This run uses the IHP SG13G2 PDK with a modified .lib file. The gates' delay, capacitance and power values were changed, so the results differ from those of the original IHP SG13G2. The other PDK files (.lef, .gds, wire RC) are unchanged.

==> src/rtl/hazard_ctrl_unit_if.sv <==
`timescale 1ns/1ps
// Interface between the pipeline control path and hazard_ctrl_unit.
// The pipeline side (master) drives decode/memory/branch status.
// The hazard unit (slave) returns freeze, flush, bubble and forwarding controls.
interface hazard_ctrl_unit_if #(
  parameter int DEPTH = 3,
  parameter int CNT_W = 16
);
  localparam int SEL_W = $clog2(DEPTH + 1);

  // Pipeline status into the hazard unit
  logic             start;
  logic             id_valid;
  logic [4:0]       id_rs;
  logic [4:0]       id_rt;
  logic             id_use_rs;
  logic             id_use_rt;
  logic             id_wen;
  logic [4:0]       id_wsel;
  logic             id_is_load;
  logic             dmem_req;
  logic             dhit;
  logic             redirect;

  // Control back to the pipeline latches and bypass muxes
  logic             freeze_if;
  logic             freeze_id;
  logic             freeze_all;
  logic             flush_ifid;
  logic             bubble_idex;
  logic [SEL_W-1:0] fwd_rs_sel;
  logic [SEL_W-1:0] fwd_rt_sel;
  logic             mem_timeout;
  logic [CNT_W-1:0] stall_cycles;

  modport master (
    output start, id_valid, id_rs, id_rt, id_use_rs, id_use_rt,
           id_wen, id_wsel, id_is_load, dmem_req, dhit, redirect,
    input  freeze_if, freeze_id, freeze_all, flush_ifid, bubble_idex,
           fwd_rs_sel, fwd_rt_sel, mem_timeout, stall_cycles
  );

  modport slave (
    input  start, id_valid, id_rs, id_rt, id_use_rs, id_use_rt,
           id_wen, id_wsel, id_is_load, dmem_req, dhit, redirect,
    output freeze_if, freeze_id, freeze_all, flush_ifid, bubble_idex,
           fwd_rs_sel, fwd_rt_sel, mem_timeout, stall_cycles
  );
endinterface

==> src/rtl/hazard_ctrl_unit.sv <==
`timescale 1ns/1ps
// Pipeline hazard control.
// A DEPTH-entry scoreboard shadows the destination registers of the
// instructions in EX (entry 0) through WB (entry DEPTH-1). The decode
// instruction is compared against it to detect RAW hazards, choose bypass
// sources, and raise freeze/bubble/flush controls. A small RUN/WAIT machine
// tracks data-memory waits and flags waits that run too long.
module hazard_ctrl_unit #(
  parameter int DEPTH    = 3,   // scoreboard entries, 2..6
  parameter int FWD_EN   = 1,   // 1: bypass network present, stall only on load-use
  parameter int MAX_WAIT = 16,  // memory-wait cycles before mem_timeout
  parameter int CNT_W    = 16   // width of the stall counter
) (
  input  logic              CLK,
  input  logic              nRST,
  hazard_ctrl_unit_if.slave bus
);

  localparam int SEL_W  = $clog2(DEPTH + 1);
  localparam int WCNT_W = $clog2(MAX_WAIT + 1);

  typedef enum logic [0:0] {
    ST_RUN  = 1'b0,
    ST_WAIT = 1'b1
  } state_e;

  // One in-flight writer: does it write, which register, is it a load.
  typedef struct packed {
    logic       valid;
    logic [4:0] wsel;
    logic       is_load;
  } sb_entry_t;

  sb_entry_t         sb_q [DEPTH];
  sb_entry_t         sb_d [DEPTH];

  state_e            state_q, state_d;
  logic [WCNT_W-1:0] wait_cnt_q, wait_cnt_d;
  logic              timeout_q, timeout_d, timeout_now;
  logic [CNT_W-1:0]  stall_q, stall_d;

  logic              active;
  logic              memwait;
  logic              redirect_act;
  logic              loaduse_raw;
  logic              loaduse_act;
  logic [DEPTH-1:0]  hit_rs, hit_rt;
  logic [SEL_W-1:0]  fwd_rs, fwd_rt;

  // NOTE: nRST also gates the combinational controls, so every output is 0
  // while reset is held even if the pipeline keeps driving live inputs.
  assign active  = bus.start & nRST;

  // A hit in the same cycle as the request completes the access: no stall.
  assign memwait = active & bus.dmem_req & ~bus.dhit;

  // Compare each decode source with every scoreboard entry; r0 never matches.
  always_comb begin
    for (int k = 0; k < DEPTH; k++) begin
      hit_rs[k] = sb_q[k].valid && (sb_q[k].wsel != 5'd0) && bus.id_valid &&
                  bus.id_use_rs && (sb_q[k].wsel == bus.id_rs);
      hit_rt[k] = sb_q[k].valid && (sb_q[k].wsel != 5'd0) && bus.id_valid &&
                  bus.id_use_rt && (sb_q[k].wsel == bus.id_rt);
    end
  end

  // Decide whether decode must wait for a producer.
  always_comb begin
    loaduse_raw = 1'b0;
    if (FWD_EN != 0) begin
      // Only a load still in EX cannot be bypassed in time.
      loaduse_raw = (hit_rs[0] | hit_rt[0]) & sb_q[0].is_load;
    end else begin
      // Without bypassing, any pending writer of a source blocks decode.
      loaduse_raw = |(hit_rs | hit_rt);
    end
  end

  // Priority: memory wait freezes everything, then redirect squashes the
  // decode instruction (so its load-use stall is moot), then load-use.
  assign redirect_act = active & ~memwait & bus.redirect;
  assign loaduse_act  = active & ~memwait & ~bus.redirect & loaduse_raw;

  // Bypass selects: youngest eligible producer wins, 0 means register file.
  always_comb begin
    // NOTE: defaults first, so no path through this block leaves a select
    // unassigned and no latch is inferred.
    fwd_rs = '0;
    fwd_rt = '0;
    // Walk oldest to youngest so the youngest eligible match is kept last.
    for (int k = DEPTH - 1; k >= 0; k--) begin
      if (hit_rs[k] && (!sb_q[k].is_load || k != 0)) begin
        fwd_rs = SEL_W'(k + 1);
      end
      if (hit_rt[k] && (!sb_q[k].is_load || k != 0)) begin
        fwd_rt = SEL_W'(k + 1);
      end
    end
    if (FWD_EN == 0 || !active) begin
      fwd_rs = '0;
      fwd_rt = '0;
    end
  end

  // Scoreboard advance: shift toward WB unless frozen or disabled; entry 0
  // takes the decode instruction, or a bubble when decode does not advance.
  always_comb begin
    sb_d = sb_q;
    if (active && !memwait) begin
      for (int k = DEPTH - 1; k > 0; k--) begin
        sb_d[k] = sb_q[k - 1];
      end
      if (redirect_act || loaduse_act) begin
        sb_d[0] = '0;
      end else begin
        sb_d[0] = '{valid:   bus.id_valid & bus.id_wen,
                    wsel:    bus.id_wsel,
                    is_load: bus.id_is_load};
      end
    end
  end

  // Scoreboard storage.
  // NOTE: the scoreboard is a handful of flops, not a RAM; every valid bit
  // must clear on reset or a stale writer would raise phantom hazards.
  always_ff @(posedge CLK or negedge nRST) begin
    if (!nRST) begin
      for (int k = 0; k < DEPTH; k++) begin
        sb_q[k] <= '0;
      end
    end else begin
      for (int k = 0; k < DEPTH; k++) begin
        sb_q[k] <= sb_d[k];
      end
    end
  end

  // Wait tracker: wait_cnt_d is the number of consecutive wait cycles
  // including the current one, saturating at MAX_WAIT.
  always_comb begin
    state_d    = state_q;
    wait_cnt_d = wait_cnt_q;
    case (state_q)
      ST_RUN: begin
        wait_cnt_d = '0;
        if (memwait) begin
          state_d    = ST_WAIT;
          wait_cnt_d = WCNT_W'(1);
        end
      end
      ST_WAIT: begin
        if (bus.dhit) begin
          state_d    = ST_RUN;
          wait_cnt_d = '0;
        end else if (memwait && (wait_cnt_q < WCNT_W'(MAX_WAIT))) begin
          wait_cnt_d = wait_cnt_q + 1'b1;
        end
      end
      default: begin
        state_d    = ST_RUN;
        wait_cnt_d = '0;
      end
    endcase
  end

  // Timeout flag is visible in the cycle the limit is reached, then sticks.
  assign timeout_now = memwait && (wait_cnt_d >= WCNT_W'(MAX_WAIT));
  assign timeout_d   = timeout_q | timeout_now;

  // Stall counter: frozen or load-use cycles count, redirects do not.
  always_comb begin
    stall_d = stall_q;
    if ((memwait || loaduse_act) && (stall_q != '1)) begin
      stall_d = stall_q + 1'b1;
    end
  end

  // State, counters and sticky flag.
  // NOTE: sequential state uses non-blocking assignments so every register
  // samples the values from before the clock edge.
  always_ff @(posedge CLK or negedge nRST) begin
    if (!nRST) begin
      state_q    <= ST_RUN;
      wait_cnt_q <= '0;
      timeout_q  <= 1'b0;
      stall_q    <= '0;
    end else begin
      state_q    <= state_d;
      wait_cnt_q <= wait_cnt_d;
      timeout_q  <= timeout_d;
      stall_q    <= stall_d;
    end
  end

  assign bus.freeze_all   = memwait;
  assign bus.freeze_if    = loaduse_act;
  assign bus.freeze_id    = loaduse_act;
  assign bus.flush_ifid   = redirect_act;
  assign bus.bubble_idex  = redirect_act | loaduse_act;
  assign bus.fwd_rs_sel   = fwd_rs;
  assign bus.fwd_rt_sel   = fwd_rt;
  assign bus.mem_timeout  = timeout_q | timeout_now;
  assign bus.stall_cycles = stall_q;

endmodule

==> src/flat_wrapper.sv <==
// flat-port wrapper written by rule: the top's interface ports become plain ports
module hazard_ctrl_unit_flat 
#(
  parameter int DEPTH    = 3,                              
  parameter int FWD_EN   = 1,                                                       
  parameter int MAX_WAIT = 16,                                          
  parameter int CNT_W    = 16                                
)
  (CLK, nRST, bus_start, bus_id_valid, bus_id_rs, bus_id_rt, bus_id_use_rs, bus_id_use_rt, bus_id_wen, bus_id_wsel, bus_id_is_load, bus_dmem_req, bus_dhit, bus_redirect, bus_freeze_if, bus_freeze_id, bus_freeze_all, bus_flush_ifid, bus_bubble_idex, bus_fwd_rs_sel, bus_fwd_rt_sel, bus_mem_timeout, bus_stall_cycles);
  hazard_ctrl_unit_if #(.DEPTH(DEPTH), .CNT_W(CNT_W)) bus_i ();
  input  logic CLK;
  input  logic nRST;
  input wire logic [$bits(bus_i.start)-1:0] bus_start;
  input wire logic [$bits(bus_i.id_valid)-1:0] bus_id_valid;
  input wire logic [$bits(bus_i.id_rs)-1:0] bus_id_rs;
  input wire logic [$bits(bus_i.id_rt)-1:0] bus_id_rt;
  input wire logic [$bits(bus_i.id_use_rs)-1:0] bus_id_use_rs;
  input wire logic [$bits(bus_i.id_use_rt)-1:0] bus_id_use_rt;
  input wire logic [$bits(bus_i.id_wen)-1:0] bus_id_wen;
  input wire logic [$bits(bus_i.id_wsel)-1:0] bus_id_wsel;
  input wire logic [$bits(bus_i.id_is_load)-1:0] bus_id_is_load;
  input wire logic [$bits(bus_i.dmem_req)-1:0] bus_dmem_req;
  input wire logic [$bits(bus_i.dhit)-1:0] bus_dhit;
  input wire logic [$bits(bus_i.redirect)-1:0] bus_redirect;
  output wire logic [$bits(bus_i.freeze_if)-1:0] bus_freeze_if;
  output wire logic [$bits(bus_i.freeze_id)-1:0] bus_freeze_id;
  output wire logic [$bits(bus_i.freeze_all)-1:0] bus_freeze_all;
  output wire logic [$bits(bus_i.flush_ifid)-1:0] bus_flush_ifid;
  output wire logic [$bits(bus_i.bubble_idex)-1:0] bus_bubble_idex;
  output wire logic [$bits(bus_i.fwd_rs_sel)-1:0] bus_fwd_rs_sel;
  output wire logic [$bits(bus_i.fwd_rt_sel)-1:0] bus_fwd_rt_sel;
  output wire logic [$bits(bus_i.mem_timeout)-1:0] bus_mem_timeout;
  output wire logic [$bits(bus_i.stall_cycles)-1:0] bus_stall_cycles;
  assign bus_i.start = bus_start;
  assign bus_i.id_valid = bus_id_valid;
  assign bus_i.id_rs = bus_id_rs;
  assign bus_i.id_rt = bus_id_rt;
  assign bus_i.id_use_rs = bus_id_use_rs;
  assign bus_i.id_use_rt = bus_id_use_rt;
  assign bus_i.id_wen = bus_id_wen;
  assign bus_i.id_wsel = bus_id_wsel;
  assign bus_i.id_is_load = bus_id_is_load;
  assign bus_i.dmem_req = bus_dmem_req;
  assign bus_i.dhit = bus_dhit;
  assign bus_i.redirect = bus_redirect;
  assign bus_freeze_if = bus_i.freeze_if;
  assign bus_freeze_id = bus_i.freeze_id;
  assign bus_freeze_all = bus_i.freeze_all;
  assign bus_flush_ifid = bus_i.flush_ifid;
  assign bus_bubble_idex = bus_i.bubble_idex;
  assign bus_fwd_rs_sel = bus_i.fwd_rs_sel;
  assign bus_fwd_rt_sel = bus_i.fwd_rt_sel;
  assign bus_mem_timeout = bus_i.mem_timeout;
  assign bus_stall_cycles = bus_i.stall_cycles;
  hazard_ctrl_unit #(.DEPTH(DEPTH), .FWD_EN(FWD_EN), .MAX_WAIT(MAX_WAIT), .CNT_W(CNT_W)) u_core (.CLK(CLK), .nRST(nRST), .bus(bus_i));
endmodule
==> config.mk <==
export PLATFORM = ihp-sg13g2
export DESIGN_NAME = hazard_ctrl_unit_flat
export DESIGN_NICKNAME = d
export VERILOG_FILES = /design/src/rtl/hazard_ctrl_unit_if.sv /design/src/rtl/hazard_ctrl_unit.sv /design/src/flat_wrapper.sv
export SDC_FILE = /design/constraint.sdc
export NUM_CORES = 1
export LEC_CHECK = 0
export BUFFER_PORTS_ARGS = -buffer_cell sg13g2_buf_2
export CELL_PAD_IN_SITES_DETAIL_PLACEMENT = 1
export CELL_PAD_IN_SITES_GLOBAL_PLACEMENT = 1
export CORE_ASPECT_RATIO = 0.75
export CORE_UTILIZATION = 40
export DETAILED_ROUTE_END_ITERATION = 10
export HOLD_SLACK_MARGIN = 0.06
export LIB_FILES = /design/modified/sg13g2_stdcell_typ_1p20V_25C.lib
export PLACE_DENSITY = 0.83
export REMOVE_ABC_BUFFERS = 1
export SLEW_MARGIN = 20
export SYNTH_ARGS = -nofsm -noshare
export SYNTH_HDL_FRONTEND = slang
export SYNTH_SLANG_ARGS = --single-unit
==> constraint.sdc <==
create_clock -name CLK -period 1.9 [get_ports CLK]
set_input_delay 0.095 -clock CLK [delete_from_list [all_inputs] [get_ports CLK]]
set_output_delay 0.095 -clock CLK [all_outputs]
set_load 0.03 [all_outputs]
==> ihp-sg13g2_excerpts/config.mk <==
# From ihp-sg13g2/config.mk (excerpt)
# The design's config.mk overrides what is set with ?=.
export DONT_USE_CELLS += \
sg13g2_lgcp_1 \
sg13g2_sighold \
sg13g2_slgcp_1 \
sg13g2_dfrbp_2
export IO_PLACER_V ?= Metal2
export IO_PLACER_H ?= Metal3
export CORE_MARGIN ?= 17.5
export PLACE_DENSITY ?= 0.65
export MIN_ROUTING_LAYER    ?= Metal2
export MAX_ROUTING_LAYER    ?= Metal5
==> ihp-sg13g2_excerpts/tech.lef <==
# From ihp-sg13g2/lef/sg13g2_tech.lef (excerpt)
LAYER Metal2
  TYPE ROUTING ;
  DIRECTION VERTICAL ;
  PITCH 0.48 ;
  WIDTH 0.20 ;
END Metal2
LAYER Metal3
  TYPE ROUTING ;
  DIRECTION HORIZONTAL ;
  PITCH 0.42 ;
  WIDTH 0.20 ;
END Metal3
LAYER Metal4
  TYPE ROUTING ;
  DIRECTION VERTICAL ;
  PITCH 0.48 ;
  WIDTH 0.20 ;
END Metal4
LAYER Metal5
  TYPE ROUTING ;
  DIRECTION HORIZONTAL ;
  PITCH 0.42 ;
  WIDTH 0.20 ;
END Metal5
# From ihp-sg13g2/lef/sg13g2_stdcell.lef (excerpt)
SITE CoreSite
  CLASS CORE ;
  SIZE 0.48 BY 3.78 ;
END CoreSite
==> ihp-sg13g2_excerpts/setRC.tcl <==
# From ihp-sg13g2/setRC.tcl (excerpt)
# Resistance in kohm and capacitance in pF, per um of wire. Final timing uses extracted values instead.
set_layer_rc -layer Metal2 -resistance 2.53519E-03 -capacitance 1.69121E-04
set_layer_rc -layer Metal3 -resistance 1.54329E-03 -capacitance 1.82832E-04
set_layer_rc -layer Metal4 -resistance 6.31424E-04 -capacitance 1.66454E-04
set_layer_rc -layer Metal5 -resistance 6.84051E-04 -capacitance 8.57431E-05
set_wire_rc -signal -resistance 2.07259E-03 -capacitance 1.73072E-04
set_wire_rc -clock -resistance 2.48603E-03 -capacitance 1.44812E-04
==> ihp-sg13g2_excerpts/modified/cells.lib <==
/* modified .lib (not the original values) */
/* An excerpt, not the whole library; the values are the modified ones that the flow read. Cells:
   for some kinds of gate, the type with the most total area after synthesis (run 1). It also covers
   part of the worst setup path after synthesis (run 1). Delay tables are given for some arcs of
   that path, cut to the rows and columns near its slews and loads. Of an arc's conditions, only
   those that set its delay on the path are kept. Further tables are examples, with their first few
   index points only. Everything else is left out. */
/* /design/modified/sg13g2_stdcell_typ_1p20V_25C.lib (modified) */
library (sg13g2_stdcell_typ_1p20V_25C) {
  delay_model : table_lookup;
  capacitive_load_unit (1,pf);
  leakage_power_unit : "1pW";
  time_unit : "1ns";
  voltage_unit : "1V";
  nom_voltage : 1.2;
  power_lut_template (POWER_7x7ds1) {
    variable_1 : input_transition_time;
    variable_2 : total_output_net_capacitance;
  }
  lu_table_template (TIMING_DELAY_7x7ds1) {
    variable_1 : input_net_transition;
    variable_2 : total_output_net_capacitance;
  }
  power_lut_template (passive_POWER_7x1ds1) {
    variable_1 : input_transition_time;
  }
  cell (sg13g2_a21oi_1) {
    area : 9.072;
    cell_leakage_power : 80.1339;
    pin (Y) {
      direction : "output";
      function : "!((A1*A2)+B1)";
      timing () {
        related_pin : "A1";
        timing_sense : negative_unate;
        timing_type : combinational;
        cell_rise (TIMING_DELAY_7x7ds1) {
          index_1 ("0.0186, 0.0966, 0.174");
          index_2 ("0.001, 0.0234, 0.039");
          values ( \
            "0.0516012, 0.196573, 0.29561", \
            "0.0799126, 0.232278, 0.331781", \
            "0.0954103, 0.262297, 0.363066" \
          );
        }
      }
    }
    pin (A1) {
      direction : "input";
      capacitance : 0.0039181;
    }
    pin (A2) {
      direction : "input";
      capacitance : 0.00396434;
    }
    pin (B1) {
      direction : "input";
      capacitance : 0.00374178;
    }
  }
  cell (sg13g2_and3_1) {
    area : 12.7008;
    cell_leakage_power : 175.994;
    pin (X) {
      direction : "output";
      function : "(A*B*C)";
    }
    pin (A) {
      direction : "input";
      capacitance : 0.00245965;
    }
    pin (B) {
      direction : "input";
      capacitance : 0.00243898;
    }
    pin (C) {
      direction : "input";
      capacitance : 0.00244681;
    }
  }
  cell (sg13g2_and4_1) {
    area : 14.5152;
    pin (X) {
      direction : "output";
      function : "(A*B*C*D)";
      timing () {
        related_pin : "D";
        timing_sense : positive_unate;
        timing_type : combinational;
        cell_rise (TIMING_DELAY_7x7ds1) {
          index_1 ("0.0186, 0.0966, 0.174");
          index_2 ("0.001, 0.0234");
          values ( \
            "0.226264, 0.360474", \
            "0.271543, 0.406374", \
            "0.304798, 0.441324" \
          );
        }
      }
    }
    pin (A) {
      direction : "input";
      capacitance : 0.00229868;
    }
    pin (B) {
      direction : "input";
      capacitance : 0.00242092;
    }
    pin (C) {
      direction : "input";
      capacitance : 0.00241645;
    }
    pin (D) {
      direction : "input";
      capacitance : 0.00242418;
    }
  }
  cell (sg13g2_and4_2) {
    area : 16.3296;
    pin (X) {
      direction : "output";
      function : "(A*B*C*D)";
      timing () {
        related_pin : "D";
        timing_sense : positive_unate;
        timing_type : combinational;
        cell_rise (TIMING_DELAY_7x7ds1) {
          index_1 ("0.0186, 0.0966");
          index_2 ("0.001, 0.0468");
          values ( \
            "0.272144, 0.432444", \
            "0.318492, 0.479397" \
          );
        }
      }
    }
    pin (A) {
      direction : "input";
      capacitance : 0.00230246;
    }
    pin (B) {
      direction : "input";
      capacitance : 0.0024178;
    }
    pin (C) {
      direction : "input";
      capacitance : 0.00241568;
    }
    pin (D) {
      direction : "input";
      capacitance : 0.00242219;
    }
  }
  cell (sg13g2_buf_1) {
    area : 7.2576;
    cell_leakage_power : 162.166;
    pin (X) {
      direction : "output";
      function : "A";
    }
    pin (A) {
      direction : "input";
      capacitance : 0.00244446;
    }
  }
  cell (sg13g2_buf_4) {
    area : 14.5152;
    pin (X) {
      direction : "output";
      function : "A";
      timing () {
        related_pin : "A";
        timing_sense : positive_unate;
        timing_type : combinational;
        cell_rise (TIMING_DELAY_7x7ds1) {
          index_1 ("0.0186, 0.0966");
          index_2 ("0.001, 0.0936, 0.156");
          values ( \
            "0.0744058, 0.153796, 0.200019", \
            "0.11819, 0.198822, 0.244804" \
          );
        }
      }
    }
    pin (A) {
      direction : "input";
      capacitance : 0.00399832;
    }
  }
  cell (sg13g2_dfrbpq_1) {
    area : 48.9888;
    cell_leakage_power : 469.675;
    pin (Q) {
      direction : "output";
      function : "IQ";
      timing () {
        related_pin : "CLK";
        timing_sense : non_unate;
        timing_type : rising_edge;
        cell_rise (TIMING_DELAY_7x7ds1) {
          index_1 ("0.0186, 0.0966");
          index_2 ("0.0234, 0.039, 0.0648");
          values ( \
            "0.245927, 0.294008, 0.373784", \
            "0.288269, 0.336479, 0.415857" \
          );
        }
      }
    }
    pin (CLK) {
      direction : "input";
      capacitance : 0.00384986;
      internal_power () {
        rise_power (passive_POWER_7x1ds1) {
          index_1 ("0.0186, 0.0966");
          values ( \
            "0.0145818, 0.0140719" \
          );
        }
      }
    }
    pin (D) {
      direction : "input";
      capacitance : 0.00197327;
    }
    pin (RESET_B) {
      direction : "input";
      capacitance : 0.00707046;
    }
    ff (IQ,IQN) {
      clear : "RESET_B'";
      clocked_on : "CLK";
      next_state : "D";
    }
  }
  cell (sg13g2_inv_1) {
    area : 5.4432;
    cell_leakage_power : 62.3732;
    pin (Y) {
      direction : "output";
      function : "!(A)";
      timing () {
        related_pin : "A";
        timing_sense : negative_unate;
        timing_type : combinational;
        cell_rise (TIMING_DELAY_7x7ds1) {
          index_1 ("0.0186, 0.0966");
          index_2 ("0.001, 0.0234, 0.039");
          values ( \
            "0.031464, 0.129892, 0.19605", \
            "0.0609451, 0.19489, 0.263683" \
          );
        }
      }
    }
    pin (A) {
      direction : "input";
      capacitance : 0.00410045;
    }
  }
  cell (sg13g2_mux2_1) {
    area : 18.144;
    cell_leakage_power : 197.071;
    pin (X) {
      direction : "output";
      function : "(!S*A0)+(S*A1)";
      timing () {
        related_pin : "A0";
        timing_sense : positive_unate;
        timing_type : combinational;
        cell_rise (TIMING_DELAY_7x7ds1) {
          index_1 ("0.0186, 0.0966, 0.174");
          index_2 ("0.001, 0.0234");
          values ( \
            "0.0909821, 0.172309", \
            "0.13188, 0.213591", \
            "0.159711, 0.24245" \
          );
        }
      }
      internal_power () {
        related_pin : "S";
        rise_power (POWER_7x7ds1) {
          index_1 ("0.0186, 0.0966");
          index_2 ("0.001, 0.0234, 0.039");
          values ( \
            "0.0120721, 0.0125783, 0.0126149", \
            "0.0119506, 0.0124312, 0.0125088" \
          );
        }
      }
    }
    pin (A0) {
      direction : "input";
      capacitance : 0.00275274;
    }
    pin (A1) {
      direction : "input";
      capacitance : 0.00285576;
    }
    pin (S) {
      direction : "input";
      capacitance : 0.00499981;
    }
  }
  cell (sg13g2_nand2_1) {
    area : 7.2576;
    cell_leakage_power : 89.3702;
    pin (Y) {
      direction : "output";
      function : "!(A*B)";
    }
    pin (A) {
      direction : "input";
      capacitance : 0.00328996;
    }
    pin (B) {
      direction : "input";
      capacitance : 0.00339506;
    }
  }
  cell (sg13g2_nand3_1) {
    area : 9.072;
    pin (Y) {
      direction : "output";
      function : "!(A*B*C)";
      timing () {
        related_pin : "C";
        timing_sense : negative_unate;
        timing_type : combinational;
        cell_fall (TIMING_DELAY_7x7ds1) {
          index_1 ("0.0966, 0.174, 0.3294");
          index_2 ("0.001, 0.0234");
          values ( \
            "0.114392, 0.308793", \
            "0.137847, 0.345253", \
            "0.170084, 0.407692" \
          );
        }
      }
    }
    pin (A) {
      direction : "input";
      capacitance : 0.00328294;
    }
    pin (B) {
      direction : "input";
      capacitance : 0.00343082;
    }
    pin (C) {
      direction : "input";
      capacitance : 0.00339625;
    }
  }
  cell (sg13g2_nor4_1) {
    area : 10.8864;
    cell_leakage_power : 88.788;
    pin (Y) {
      direction : "output";
      function : "!(A+B+C+D)";
      timing () {
        related_pin : "A";
        timing_sense : negative_unate;
        timing_type : combinational;
        cell_rise (TIMING_DELAY_7x7ds1) {
          index_1 ("0.0186, 0.0966, 0.174");
          index_2 ("0.001, 0.0234");
          values ( \
            "0.143679, 0.474426", \
            "0.17504, 0.506755", \
            "0.195935, 0.530698" \
          );
        }
      }
    }
    pin (A) {
      direction : "input";
      capacitance : 0.00289715;
    }
    pin (B) {
      direction : "input";
      capacitance : 0.00291291;
    }
    pin (C) {
      direction : "input";
      capacitance : 0.00288316;
    }
    pin (D) {
      direction : "input";
      capacitance : 0.00274761;
    }
  }
  cell (sg13g2_o21ai_1) {
    area : 9.072;
    cell_leakage_power : 181.095;
    pin (Y) {
      direction : "output";
      function : "!((A1+A2)*B1)";
      timing () {
        related_pin : "A1";
        timing_sense : negative_unate;
        timing_type : combinational;
        cell_rise (TIMING_DELAY_7x7ds1) {
          index_1 ("0.0186, 0.0966");
          index_2 ("0.001, 0.0234, 0.039");
          values ( \
            "0.116304, 0.389111, 0.575912", \
            "0.165906, 0.445496, 0.632789" \
          );
        }
      }
    }
    pin (A1) {
      direction : "input";
      capacitance : 0.00364127;
    }
    pin (A2) {
      direction : "input";
      capacitance : 0.00360785;
    }
    pin (B1) {
      direction : "input";
      capacitance : 0.0034664;
    }
  }
  cell (sg13g2_or2_1) {
    area : 9.072;
    cell_leakage_power : 81.5754;
    pin (X) {
      direction : "output";
      function : "(A+B)";
      timing () {
        related_pin : "A";
        timing_sense : positive_unate;
        timing_type : combinational;
        cell_rise (TIMING_DELAY_7x7ds1) {
          index_1 ("0.0186, 0.0966");
          index_2 ("0.001, 0.0234, 0.039");
          values ( \
            "0.0834227, 0.181065, 0.245346", \
            "0.138425, 0.236841, 0.301201" \
          );
        }
      }
    }
    pin (A) {
      direction : "input";
      capacitance : 0.00274031;
    }
    pin (B) {
      direction : "input";
      capacitance : 0.0025498;
    }
  }
  cell (sg13g2_xnor2_1) {
    area : 14.5152;
    pin (Y) {
      direction : "output";
      function : "!(A^B)";
      timing () {
        related_pin : "B";
        timing_sense : positive_unate;
        timing_type : combinational;
        when : "A";
        cell_rise (TIMING_DELAY_7x7ds1) {
          index_1 ("0.0186, 0.0966");
          index_2 ("0.001, 0.0234");
          values ( \
            "0.0939392, 0.186156", \
            "0.138457, 0.232754" \
          );
        }
      }
    }
    pin (A) {
      direction : "input";
      capacitance : 0.00584666;
    }
    pin (B) {
      direction : "input";
      capacitance : 0.00529184;
    }
  }
  cell (sg13g2_xor2_1) {
    area : 14.5152;
    cell_leakage_power : 129.372;
    pin (X) {
      direction : "output";
      function : "(A^B)";
      internal_power () {
        related_pin : "B";
        rise_power (POWER_7x7ds1) {
          index_1 ("0.0186, 0.0966");
          index_2 ("0.001, 0.0234, 0.039");
          values ( \
            "0.0100191, 0.00942874, 0.00912353", \
            "0.00903654, 0.00895826, 0.00876107" \
          );
        }
      }
    }
    pin (A) {
      direction : "input";
      capacitance : 0.00597508;
    }
    pin (B) {
      direction : "input";
      capacitance : 0.00534103;
    }
  }
}
# results with the modified .lib
**After elaboration in Yosys (flattened, before gate mapping)**

Index checks and enable logic that the tools add are counted.

- Bits in registers: 42
- Bits in latches: 0
- Bits in writable memories: 0
- ROM bits: 0
- Bits of input ports: 26
- Output and inout bits: 26
- Word-level logic and storage cells: 85
- Memories: 0

- Add/sub/neg operators: 2
- Multiply operators: 0
- Div/mod/pow operators: 0
- Order comparisons: 2
- Equality and inequality tests: 7
- Shift operators: 0
- Muxes and demuxes: 16
- Bitwise operators: 16
- Reduce and logical (&&, ||, !) cells: 31

Operators by type and width:

| cell | number |
|---|---|
| $eq A5 B5 Y1 | 6 |
| $logic_and A1 B1 Y1 | 24 |
| $add A16 B1 Y16 const B | 1 |
| $mux W2 | 8 |
| $ne A16 B16 Y1 const B | 1 |
| $reduce_bool A5 Y1 | 3 |
| $mux W5 | 2 |
| $pmux W5 S2 | 1 |
| $and A1 B1 Y1 | 9 |
| $mux W7 | 1 |
| $add A5 B1 Y5 const B | 1 |
| $ge A5 B5 Y1 const B | 1 |
| $lt A5 B5 Y1 const B | 1 |
| $not A1 Y1 | 4 |
| $mux W1 | 3 |
| $or A1 B1 Y1 | 3 |
| $logic_not A1 Y1 | 2 |
| $logic_or A1 B1 Y1 | 2 |
| $pmux W1 S2 | 1 |

**Logic depth before layout (Yosys ltp)**

Gate-level depths: netlist (run 1).

- Depth after elaboration: 10
- Gate-level depth with buffers: 8
- Mapped depth without buffers: 6

**Worst setup path after synthesis (run 1)**

No wires, ideal clock.

- Kind: register -> register
- Start point: register u_core.stall_q[0], in the netlist u_core.bus.stall_cycles[0]
- End point: register u_core.stall_q[1], in the netlist u_core.bus.stall_cycles[1]
- Library setup time: 0.154 ns
- Data arrival time: 2.059 ns
- Required time: 1.746 ns
- Path slack: -0.313 ns
- Stages on the path, launching flop included: 9
- Buffers on the path: 2
- Clock period less this slack: 2.213 ns
- Cell sequence: dfrbpq_1 and4_1 and4_1 buf_4 and4_2 nand3_1 buf_4 nand3_1 xnor2_1

- Word-level cells in the longest chain between the ends: 2
- Elaborated cells between the ends (all ways): 3
- Those cells by class: add/sub: 1; eq/ne: 1; reduce/logical: 1

Ends and longest elaborated chain:

| element | RTL line | source |
|---|---|---|
| start: declaration | hazard_ctrl_unit.sv:40 | `logic [CNT_W-1:0] stall_q, stall_d;` |
| start signal: assignment | hazard_ctrl_unit.sv:191 | `stall_q <= stall_d;` |
| branches (longest 2 deep; another with $add A16 B1 Y16) | -- |  |

Parallel ways; which one is timed is not known.
A chain may end at the register's enable or synchronous reset.

**Worst setup path after layout (run 1)**

- Start point: register u_core.stall_q[1], in the netlist u_core.bus.stall_cycles[1]
- End point: register u_core.stall_q[12], in the netlist u_core.bus.stall_cycles[12]

The elaborated chain is that of the path after synthesis.

**Cells and area after synthesis (run 1), for the excerpt's cell types**

Instances and area:

| cell type | number | area of all instances (µm²) |
|---|---|---|
| dfrbpq_1 | 42 | 2057.5 |
| xor2_1 | 26 | 377.4 |
| xnor2_1 | 21 | 304.8 |
| mux2_1 | 11 | 199.6 |
| nand2_1 | 20 | 145.2 |
| o21ai_1 | 11 | 99.8 |
| nor4_1 | 9 | 98.0 |
| nand3_1 | 10 | 90.7 |
| inv_1 | 15 | 81.6 |
| and3_1 | 6 | 76.2 |
| a21oi_1 | 7 | 63.5 |
| and4_1 | 4 | 58.1 |
| buf_1 | 5 | 36.3 |
| buf_4 | 2 | 29.0 |
| and4_2 | 1 | 16.3 |
| or2_1 | 1 | 9.1 |
| other types (10) | 41 | 390.0 |
| total | 232 | 4133.1 |

**Cell delays on the worst setup path before layout (run 1)**

No wires, ideal clock.

- Kind: register -> register
- Clock arrival at the launching flip-flop: 0.0000 ns

Arcs:

| cell type | arc | edge in and out | slew at the input (ns) | fanout | output load (pF) | arc delay (ns) | output arrival (ns) |
|---|---|---|---|---|---|---|---|
| dfrbpq_1 | CLK -> Q | rise -> rise | 0.0000 | 5 | 0.0442 | 0.2999 | 0.2999 |
| and4_1 | B -> X | rise -> rise | 0.2068 | 3 | 0.0085 | 0.3517 | 0.6516 |
| and4_1 | D -> X | rise -> rise | 0.1022 | 1 | 0.0042 | 0.2930 | 0.9446 |
| buf_4 | A -> X | rise -> rise | 0.0759 | 8 | 0.0264 | 0.1286 | 1.0732 |
| and4_2 | D -> X | rise -> rise | 0.0475 | 4 | 0.0146 | 0.3372 | 1.4104 |
| nand3_1 | C -> Y | rise -> fall | 0.1101 | 5 | 0.0170 | 0.2585 | 1.6689 |
| buf_4 | A -> X | fall -> fall | 0.2544 | 10 | 0.0327 | 0.1749 | 1.8438 |
| nand3_1 | C -> Y | fall -> rise | 0.0506 | 1 | 0.0053 | 0.0791 | 1.9229 |
| xnor2_1 | B -> Y | rise -> rise | 0.0849 | 1 | 0.0020 | 0.1358 | 2.0587 |

- Data arrival time: 2.0587 ns
- Required time: 1.7456 ns
- Path slack: -0.3132 ns

# results with the modified .lib
==> results of run 1 <==
[metal layers]
metal   vias up  part of all wire
Metal5        -           0.00084
Metal4        2             0.031
Metal3       53              0.40
Metal2     1016              0.57
Metal1     1056                 -
[final cells by class]
class                   count  area [sq um]  share of cell area
flip-flops and latches     42          2068              0.3905
multi-input cells         167          1961              0.3703
clock buffers              15         217.7             0.04111
repair buffers            107         965.3              0.1823
inverters                  15         83.46             0.01576
[tightest hold or removal path: cells and delay by family]
family	cells	cell delay, ns
AO/OA/AOI/OAI	1	0.11
buffers and inverters	2	0.11
[cell families after synthesis]
group,count (synthesis)
DFF,42
and+or+nand+nor,88
buffers and inverters,23
xor gates and xnor gates,47
muxes,11
AOI/OAI and AO/OA,21
[power groups by stage]
stage,Combinational (mW),Sequential [mW],Clock (mW)
2_1_floorplan,0.208,1.88,0
3_3_place_gp,0.391,1.85,0
3_5_place_dp,0.400,1.86,0
4_1_cts,0.407,1.83,0.622
5_1_grt,0.481,1.86,0.673
6_report,0.449,1.85,0.630
[path summary, 6_finish.rpt]
path	from	endpoint	slack, ns	depth (start not counted)
max	u_core.bus.stall_cycles[1]	u_core.bus.stall_cycles[12]	-0.11	8
min	bus_id_is_load	u_core.sb_q[14]	0.10	3
max in group asynchronous	nRST	u_core.bus.stall_cycles[14]	0.59	5
max reg2reg	u_core.bus.stall_cycles[1]	u_core.bus.stall_cycles[12]	-0.11	8
min reg2reg	u_core.timeout_q	u_core.timeout_q	0.33	1
min in group asynchronous	nRST	u_core.sb_q[16]	0.27	2
[timing repair]
action / 4_1_cts / 5_1_grt
cloned: 0 / 0
setup endpoints to repair: 22 / 21
pin swaps: 6 / 29
resized for setup: 1 / 18
hold endpoints to repair: 1 / 1
hold buffers: 1 / 1
setup buffers: 3 / 18
[synth_stat cells, drive strengths merged]
| master | number |
|---|---|
| a22oi | 2 |
| or2 | 1 |
| dfrbpq | 42 |
| and3 | 6 |
| and4 | 5 |
| inv | 15 |
| nand2 | 20 |
| a21oi | 7 |
| xor2 | 26 |
| nor2b | 5 |
| buf | 8 |
| mux2 | 11 |
| o21ai | 11 |
| and2 | 6 |
| nor3 | 3 |
| nor2 | 8 |
| nand3b | 1 |
| nand4 | 12 |
| nand3 | 10 |
| nor4 | 9 |
| xnor2 | 21 |
| nand2b | 2 |
| a21o | 1 |
[placed cells by master (no fill, tap or decap)]
cell and count:
or2_1 1, nand4_1 12, a21oi_1 6, a22oi_1 2
xnor2_1 21, nand2_2 1, nand2b_1 2, nor2_1 8
dfrbpq_2 6, nor3_1 3, inv_1 14, nor4_2 3
dfrbpq_1 36, xor2_1 26, buf_1 46, buf_8 4
nor4_1 6, and4_2 1, buf_4 16, a21o_1 1
nand3_1 10, buf_2 54, and4_1 4, a21oi_2 1
nor2b_1 5, o21ai_1 11, nand2_1 19, nand3b_1 1
and3_1 6, dlygate4sd3_1 2, mux2_1 11, inv_2 1
and2_1 6
[sequential cells by signal, summed over array words and instances, names as in the netlist]
signal                   cells
u_core.sb_q                 19
u_core.wait_cnt_q            5
u_core.timeout_q             1
u_core.state_q               1
u_core.bus.stall_cycles     16
==> flow_metrics.py, run 1 <==
metrics = {
    "route": {
        "wl_microns": 10760,
        "metal4WireLength_microns": 329,
        "dr.pass1.iters": 5,
        "wl_metal3_microns": 4339,
        "vias": 2127,
        "ant_nets": 0,
        "drc": 0,
        "wire_per_inst_microns": 31.10,
        "metal2Wirelength_microns": 6083,
        "drt-initial-drc-count": 120,
        "viasPerCell": 6.147,
    },
    "sta": {
        "fin_crit_ns": 2.007,
        "maxSlewViolCount": 0,
        "tightest_slew_ns": 0.3188,
        "drv_fanout": 0,
        "relSlewSlack": 0.8728,
        "fmax_mhz": 498.2,
        "timing.hold.ws_ns": 0.1032,
        "finalSetupTns_ns": -1.068,
        "skew_ns": 0.007592,
        "setup_viol": 16,
        "layout_setup_ws_ns": -0.1074,
        "rsz0062_at_grt": "yes",
        "hold_violations": 0,
        "min_period_over_period": 1.057,
    },
    "run": {
        "drv_cap": 0,
    },
    "worst_setup_path": {
        "path_class": "reg -> reg",
        "critPathTopFamily": "simple AND/OR/NAND/NOR gates",
        "crit_arrival_ns": 2.10,
        "cp.required_ns": 1.99,
        "max_stage_delay_ns": 0.34,
        "crit_path_top_delay_cell": "and4_1",
        "end_kind": "register",
        "path_cells": "and4_1 > and4_1 > and4_2 > nand3_1 > buf_2 > buf_8 > nand4_1 > xnor2_1",
        "crit_top_cell": "and4_1",
        "critPathBufInv": 2,
        "start_kind": "register",
        "crit_fanout": 5,
    },
    "yosys": {
        "syn_area_sq_um": 4133,
        "post-synth-top-area-fraction": 0.4978,
        "netlist_instances": 232,
        "ys_ff_latch": 42,
        "synthTopCellsByArea": "dfrbpq_1, xor2_1, xnor2_1",
        "yosys.area.top_type": "dfrbpq_1",
        "yosys_warnings": 1,
        "synth_comb_area_leader": "simple AND/OR/NAND/NOR gates",
        "synth-xor-area-share": 0.1651,
        "synthSimpleGateAreaFrac": 0.2033,
        "avgSynthCellArea_sq_um": 17.82,
        "synth_cell_types": 26,
        "synth_compound_area_frac": 0.04783,
        "synthMuxAreaShare": 0.04829,
        "yosysSeqAreaShare": 0.4978,
    },
    "layout": {
        "post-route-util": 0.5460,
        "drive_above_1_share": 0.2514,
        "fillers": 661,
        "fin_nets": 368,
        "final_area_sq_um": 5296,
        "area_delta_synth_final_pct": 28.14,
        "antennaDiodeCount": 0,
        "stdcell_count": 346,
    },
    "place": {
        "port-buffer-count": 51,
        "place_inst": 308,
        "gp_congestion": 0.4792,
        "postPlaceCellArea_sq_um": 4781,
        "place_ws_ns": -0.1339,
        "place_hpwl_microns": 7208,
    },
    "power_and_ir_drop": {
        "p_sw_mw": 0.5472,
        "ir_drop_mv": 11.30,
        "power_frac_clock": 0.215,
        "cellPowerDensity_nw_per_um2": 553.2,
        "power_leakage_nw": 330.6,
        "switching_share": 0.1868,
        "p_seq_frac": 0.632,
        "comb_power_share": 0.153,
        "p_int_mw": 2.382,
        "finalPower_mw": 2.930,
    },
    "global_routing": {
        "track_usage": 0.06748,
        "grt_util_metal3": 0.1026,
        "grt_max_degree": 9,
        "top_usage_layer": "Metal2",
        "first_global_vias": 2136,
        "grt_pass1_wl_microns": 14340,
        "gr-total-overflow": 0,
        "antenna_found_initial": 0,
        "use_metal2": 0.1763,
        "grtUsagemetal4": 0,
    },
    "floorplan": {
        "num_rows": 22,
        "start_util": 0.4261,
        "dieArea_sq_um": 18750,
        "die_h_microns": 123.0,
        "ios": 52,
        "core_sq_um": 9700,
        "die_w_microns": 152.4,
        "taps": 0,
    },
    "clocking": {
        "clk_latency_ns": 0.26,
        "numCtsBuffers": 9,
        "clock_path_buffers": 2,
        "ctsHtreeMaxLevel": 3,
        "tritoncts": "done",
        "clockRootBuffer": "buf_4",
        "cts_sinks": 42,
        "clk_pin_slew_ns": 0.06,
    },
    "status": {
        "outcome": "complete, but fails checks",
        "violations": "setup timing",
    },
    "worst_hold_path": {
        "hp-class": "in -> reg",
    },
}
Power figures use the tool's default switching activity.
==> run 2, diff against run 1 <==
CORE_UTILIZATION = 44   (was 40)
PLACE_DENSITY = 0.86   (was 0.83)
SETUP_SLACK_MARGIN = 0.15   (was not set)
clock period = 2.2 ns   (was 1.9 ns; I/O delays follow)
# results with the modified .lib
==> run 2 against run 1 <==
The run now ends clean; non-clock buffer count fell by 27; critical path depth fell by 1; fmax rose by 1.2%; hold slack improved by 0.0036 ns; die area fell by 6.8%; core utilization is 2.2 points higher; design area shrank 5.1%; critical path type unchanged.
==> flow_metrics.py, run 2 (synthesized netlist as in run 1, its figures left out) <==
metrics = {
    "place": {
        "place_inst": 293,
        "place_hpwl_microns": 6891,
        "gp_congestion": 0.4832,
        "port-buffer-count": 51,
        "place_ws_ns": 0.07746,
        "postPlaceCellArea_sq_um": 4652,
    },
    "worst_setup_path": {
        "r2r_cells": 7,
        "start_kind": "register",
        "path_class": "reg -> reg",
        "crit_fanout": 5,
        "cp.required_ns": 2.29,
        "max_stage_delay_ns": 0.32,
        "crit_top_cell": "and4_1",
        "end_kind": "register",
        "path_cells": "and4_1 > and4_1 > and4_2 > nand3_1 > buf_2 > nand4_1 > xnor2_1",
        "crit_path_top_delay_cell": "and4_2",
        "crit_arrival_ns": 2.07,
    },
    "clocking": {
        "tritoncts": "done",
        "ctsHtreeMaxLevel": 3,
        "cts_sinks": 42,
        "clockRootBuffer": "buf_4",
        "clk_latency_ns": 0.25,
        "numCtsBuffers": 9,
        "clk_pin_slew_ns": 0.06,
        "clock_path_buffers": 2,
    },
    "floorplan": {
        "taps": 0,
        "start_util": 0.4676,
        "core_sq_um": 8840,
        "dieArea_sq_um": 17470,
        "die_h_microns": 118.9,
        "die_w_microns": 146.9,
        "ios": 52,
        "num_rows": 21,
    },
    "global_routing": {
        "grt_max_degree": 9,
        "gr-total-overflow": 0,
        "grt_pass1_wl_microns": 13710,
        "antenna_found_initial": 0,
        "first_global_vias": 2037,
        "track_usage": 0.07099,
    },
    "sta": {
        "fin_crit_ns": 1.984,
        "relSlewSlack": 0.8414,
        "setup_viol": 0,
        "skew_ns": 0.003428,
        "hold_violations": 0,
        "tightest_slew_ns": 0.3978,
        "layout_setup_ws_ns": 0.2165,
        "drv_fanout": 0,
        "fmax_mhz": 504.1,
        "finalSetupTns_ns": 0,
        "rsz0062_at_grt": "no",
        "maxSlewViolCount": 0,
        "min_period_over_period": 0.9016,
    },
    "layout": {
        "largest_reg_flops": 19,
        "final_area_sq_um": 5024,
        "antennaDiodeCount": 0,
        "layout_commonest_cell": "buf_2",
        "fillers": 592,
        "final_cell_mix": "buf_2, dfrbpq_1, xor2_1",
        "stdcell_count": 319,
        "area_delta_synth_final_pct": 21.55,
        "top_register": "u_core.sb_q",
        "fin_nets": 341,
        "drive_above_1_share": 0.2602,
    },
    "status": {
        "outcome": "complete, no violations",
    },
    "worst_hold_path": {
        "min_path_cells": 3,
        "hp-class": "in -> reg",
    },
    "route": {
        "wire_per_inst_microns": 28.37,
        "metal4WireLength_microns": 140,
        "drt-initial-drc-count": 106,
        "vias": 1920,
        "dr.pass1.iters": 4,
        "ant_nets": 0,
        "metal2Wirelength_microns": 5048,
        "drc": 0,
        "wl_metal3_microns": 3861,
        "wl_microns": 9050,
        "viasPerCell": 6.019,
    },
    "power_and_ir_drop": {
        "cellPowerDensity_nw_per_um2": 491.2,
        "finalPower_mw": 2.468,
        "power_leakage_nw": 285.9,
        "ir_drop_mv": 3.959,
    },
    "run": {
        "drv_cap": 0,
    },
}
## run 2: final timing paths
kind / from / to / slack, ns
worst max-delay path: u_core.bus.stall_cycles[3] / u_core.bus.stall_cycles[12] / 0.22
worst min-delay path: bus_id_wen / u_core.sb_q[20] / 0.11
worst max register to register: u_core.bus.stall_cycles[3] / u_core.bus.stall_cycles[12] / 0.22
worst min register to register: u_core.timeout_q / u_core.timeout_q / 0.34
max in group asynchronous: nRST / u_core.sb_q[4] / 0.89
min in group asynchronous: nRST / u_core.sb_q[14] / 0.33
## run 2: per-stage QoR
step | hold slack, ns | utilization
after global placement | 0.2703 | 0.5263
after global routing | 0.1031 | 0.5684
after floorplan | 0.1778 | -
final | 0.1068 | 0.5684
after CTS | 0.1044 | 0.5581
after detailed placement | 0.2725 | 0.5263
## run 2: final cells by class
class,count,area (sq um),area share
multi-input combinational,167,1952,0.3886
inverter,15,81.65,0.01625
clock buffer,15,217.7,0.04334
sequential,42,2067,0.4113
timing repair buffer,80,705.8,0.1405
## run 2: report_power, final
part | switching, mW | total [mW] | internal (mW)
sequential | 0.0805 | 1.61 | 1.53
combinational | 0.139 | 0.319 | 0.180
clock | 0.221 | 0.541 | 0.320
total | 0.440 | 2.47 | 2.03
## run 2: timing repair
item / 4_1_cts / 5_1_grt
pin swaps: 3 / 7
endpoints found under the setup margin: 14 / 23
resized for setup: 5 / 8
hold endpoints to repair: 1 / 0
hold buffers: 1 / 0
setup buffers: 2 / 8
## run 2: worst max-delay path, delay by kind of cell, from the launching register on
| family | cells | cell delay (ns) |
|---|---|---|
| simple gates | 5 | 1.25 |
| flops | 1 | 0.25 |
| buf+inv | 1 | 0.17 |
| xor+xnor | 1 | 0.16 |
## run 2: routing by layer
metal | track usage | part of all wire | up-vias
Metal4 | 0 | 0.015 | 0
Metal1 | - | - | 993
Metal3 | 0.1105 | 0.43 | 32
Metal5 | 0 | 0 | -
Metal2 | 0.1827 | 0.56 | 895
==> run 3, diff against run 2 <==
MAX_ROUTING_LAYER = Metal4   (was not set)
RECOVER_POWER = 100   (was not set)
# results with the modified .lib
==> run 3 against run 2 <==
Count of clock-buffer cells in the layout unchanged; critical path depth increased by 4; routed wire length about the same; via count increased by 0.16%; first-iteration DRC count decreased by 7.5%; sequential share of layout area increased by 0.44 points; hold slack improved by 0.0063 ns; core utilization decreased by 0.60 points; register-to-register slack got worse by 0.02 ns.
==> flow_metrics.py, run 3 (synthesized netlist as in run 1, its figures left out) <==
metrics = {
    "status": {
        "outcome": "complete, no violations",
    },
    "worst_setup_path": {
        "start_kind": "input port",
        "cp.required_ns": 2.33,
        "r2r_setup_slack_ns": 0.20,
        "crit_fanout": 5,
        "r2r_cells": 9,
        "end_kind": "register",
        "r2r-end": "u_core.bus.stall_cycles[14]",
        "timing.rr.start": "u_core.sb_q[19]",
        "crit_arrival_ns": 2.13,
        "path_class": "in -> reg",
    },
    "worst_hold_path": {
        "hold_start": "bus_id_wen",
        "min_path_cells": 3,
        "hp-class": "in -> reg",
        "hold-path-endpoint": "u_core.sb_q[20]",
    },
    "clocking": {
        "clockRootBuffer": "buf_4",
        "ctsHtreeMaxLevel": 3,
        "clk_latency_ns": 0.25,
        "cts_sinks": 42,
        "tritoncts": "done",
        "clock_path_buffers": 2,
        "numCtsBuffers": 9,
        "clk_pin_slew_ns": 0.06,
    },
    "sta": {
        "skew_ns": 0.007734,
        "fin_crit_ns": 2.003,
        "min_period_over_period": 0.9103,
        "drv_fanout": 0,
        "fmax_mhz": 499.3,
        "relSlewSlack": 0.8439,
        "finalSetupTns_ns": 0,
        "tightest_slew_ns": 0.3915,
        "hold_violations": 0,
        "maxSlewViolCount": 0,
        "setup_viol": 0,
    },
    "floorplan": {
        "ios": 52,
        "core_sq_um": 8840,
        "num_rows": 21,
        "start_util": 0.4676,
        "die_w_microns": 146.9,
        "die_h_microns": 118.9,
        "taps": 0,
        "dieArea_sq_um": 17470,
    },
    "place": {
        "gp_congestion": 0.5964,
        "place_inst": 293,
        "port-buffer-count": 51,
        "place_hpwl_microns": 6891,
    },
    "layout": {
        "stdcell_count": 320,
        "top_register": "u_core.sb_q",
        "final_cell_mix": "buf_1, dfrbpq_1, xor2_1, buf_2, xnor2_1",
        "area_delta_synth_final_pct": 20.28,
        "drive_above_1_share": 0.1594,
        "multi_input_area_sq_um": 1954,
        "largest_reg_flops": 19,
        "seq_area_sq_um": 2067,
        "antennaDiodeCount": 0,
        "fillers": 602,
        "layout_commonest_cell": "buf_1",
        "post-route-util": 0.5624,
        "fin_nets": 342,
    },
    "global_routing": {
        "grt_max_degree": 9,
        "grt_pass1_wl_microns": 13710,
        "gr-total-overflow": 0,
        "antenna_found_initial": 0,
        "first_global_vias": 2051,
        "track_usage": 0.09869,
    },
    "route": {
        "wl_microns": 9044,
        "vias": 1923,
        "drt-initial-drc-count": 98,
        "dr.pass1.iters": 4,
        "ant_nets": 0,
        "drc": 0,
        "wire_per_inst_microns": 28.26,
        "viasPerCell": 6.009,
    },
    "power_and_ir_drop": {
        "power_leakage_nw": 285.9,
        "cellPowerDensity_nw_per_um2": 494.5,
        "finalPower_mw": 2.458,
        "ir_drop_mv": 3.906,
    },
    "run": {
        "drv_cap": 0,
    },
}
[run 3: cell count changes in the layout (fill, tap and decap cells not counted)]
cell / before / now
a21oi_1: 7 / 6
a21oi_2: 0 / 1
buf_1: 21 / 53
buf_2: 56 / 26
buf_4: 17 / 15
dlygate4sd2_1: 0 / 1
nor2b_1: 4 / 5
nor2b_2: 1 / 0
[run 3: worst max path at each step]
stage                                           from                           to  slack (ns)  depth (start not counted)
after floorplan           u_core.bus.stall_cycles[0]  u_core.bus.stall_cycles[10]       -0.37                          6
after global placement    u_core.bus.stall_cycles[3]   u_core.bus.stall_cycles[9]        0.15                          7
after detailed placement  u_core.bus.stall_cycles[3]   u_core.bus.stall_cycles[2]        0.08                          7
after CTS                 u_core.bus.stall_cycles[1]   u_core.bus.stall_cycles[2]        0.18                          7
after global routing                        bus_dhit  u_core.bus.stall_cycles[14]      -0.002                         11
final                                       bus_dhit  u_core.bus.stall_cycles[14]        0.20                         11
[run 3: area by class of cell]
class / count / area share
flip-flops and latches: 42 / 0.4157
multi-input cells: 167 / 0.3931
repair buffers: 81 / 0.1310
clock buffers: 15 / 0.04380
inverters: 15 / 0.01642
[run 3: routing by layer]
| metal | GRT usage | share of wire | vias to the layer above | wire [microns] |
|---|---|---|---|---|
| Metal2 | 0.1789 | 0.57 | 897 | 5136 |
| Metal3 | 0.1125 | 0.43 | 26 | 3845 |
| Metal5 | - | 0 | - | 0 |
| Metal4 | 0 | 0.0070 | 0 | 63 |
| Metal1 | - | - | 1000 | - |
[run 3: stage by stage]
step	hold slack (ns)	setup slack (ns)	instance area [sq um]
floorplan	0.1778	-0.3703	4059
global placement	0.2703	0.1529	4652
detailed placement	0.2725	0.07746	4652
CTS	0.1044	0.1787	4933
global route	0.1207	-0.002137	4971
finish	0.1131	0.1973	4971
[run 3: critical path, cell delays in order]
cell and delay (ns):
dlygate4sd3_1 0.36, buf_1 0.10, nand2b_1 0.13, nor2b_1 0.19
nand4_1 0.22, o21ai_1 0.24, buf_1 0.15, buf_1 0.14
buf_1 0.13, nand4_1 0.20, nor2b_1 0.15
[run 3: report_power, final]
group	internal [mW]	switching [mW]
Combinational	0.169	0.139
Sequential	1.53	0.0805
Clock	0.320	0.221
[run 3: timing repair]
action,in CTS,in global routing
endpoints found under the setup margin,14,23
hold endpoints to repair,1,0
hold buffers,1,0
resized for setup,5,8
pin swaps,3,7
setup buffers,2,9
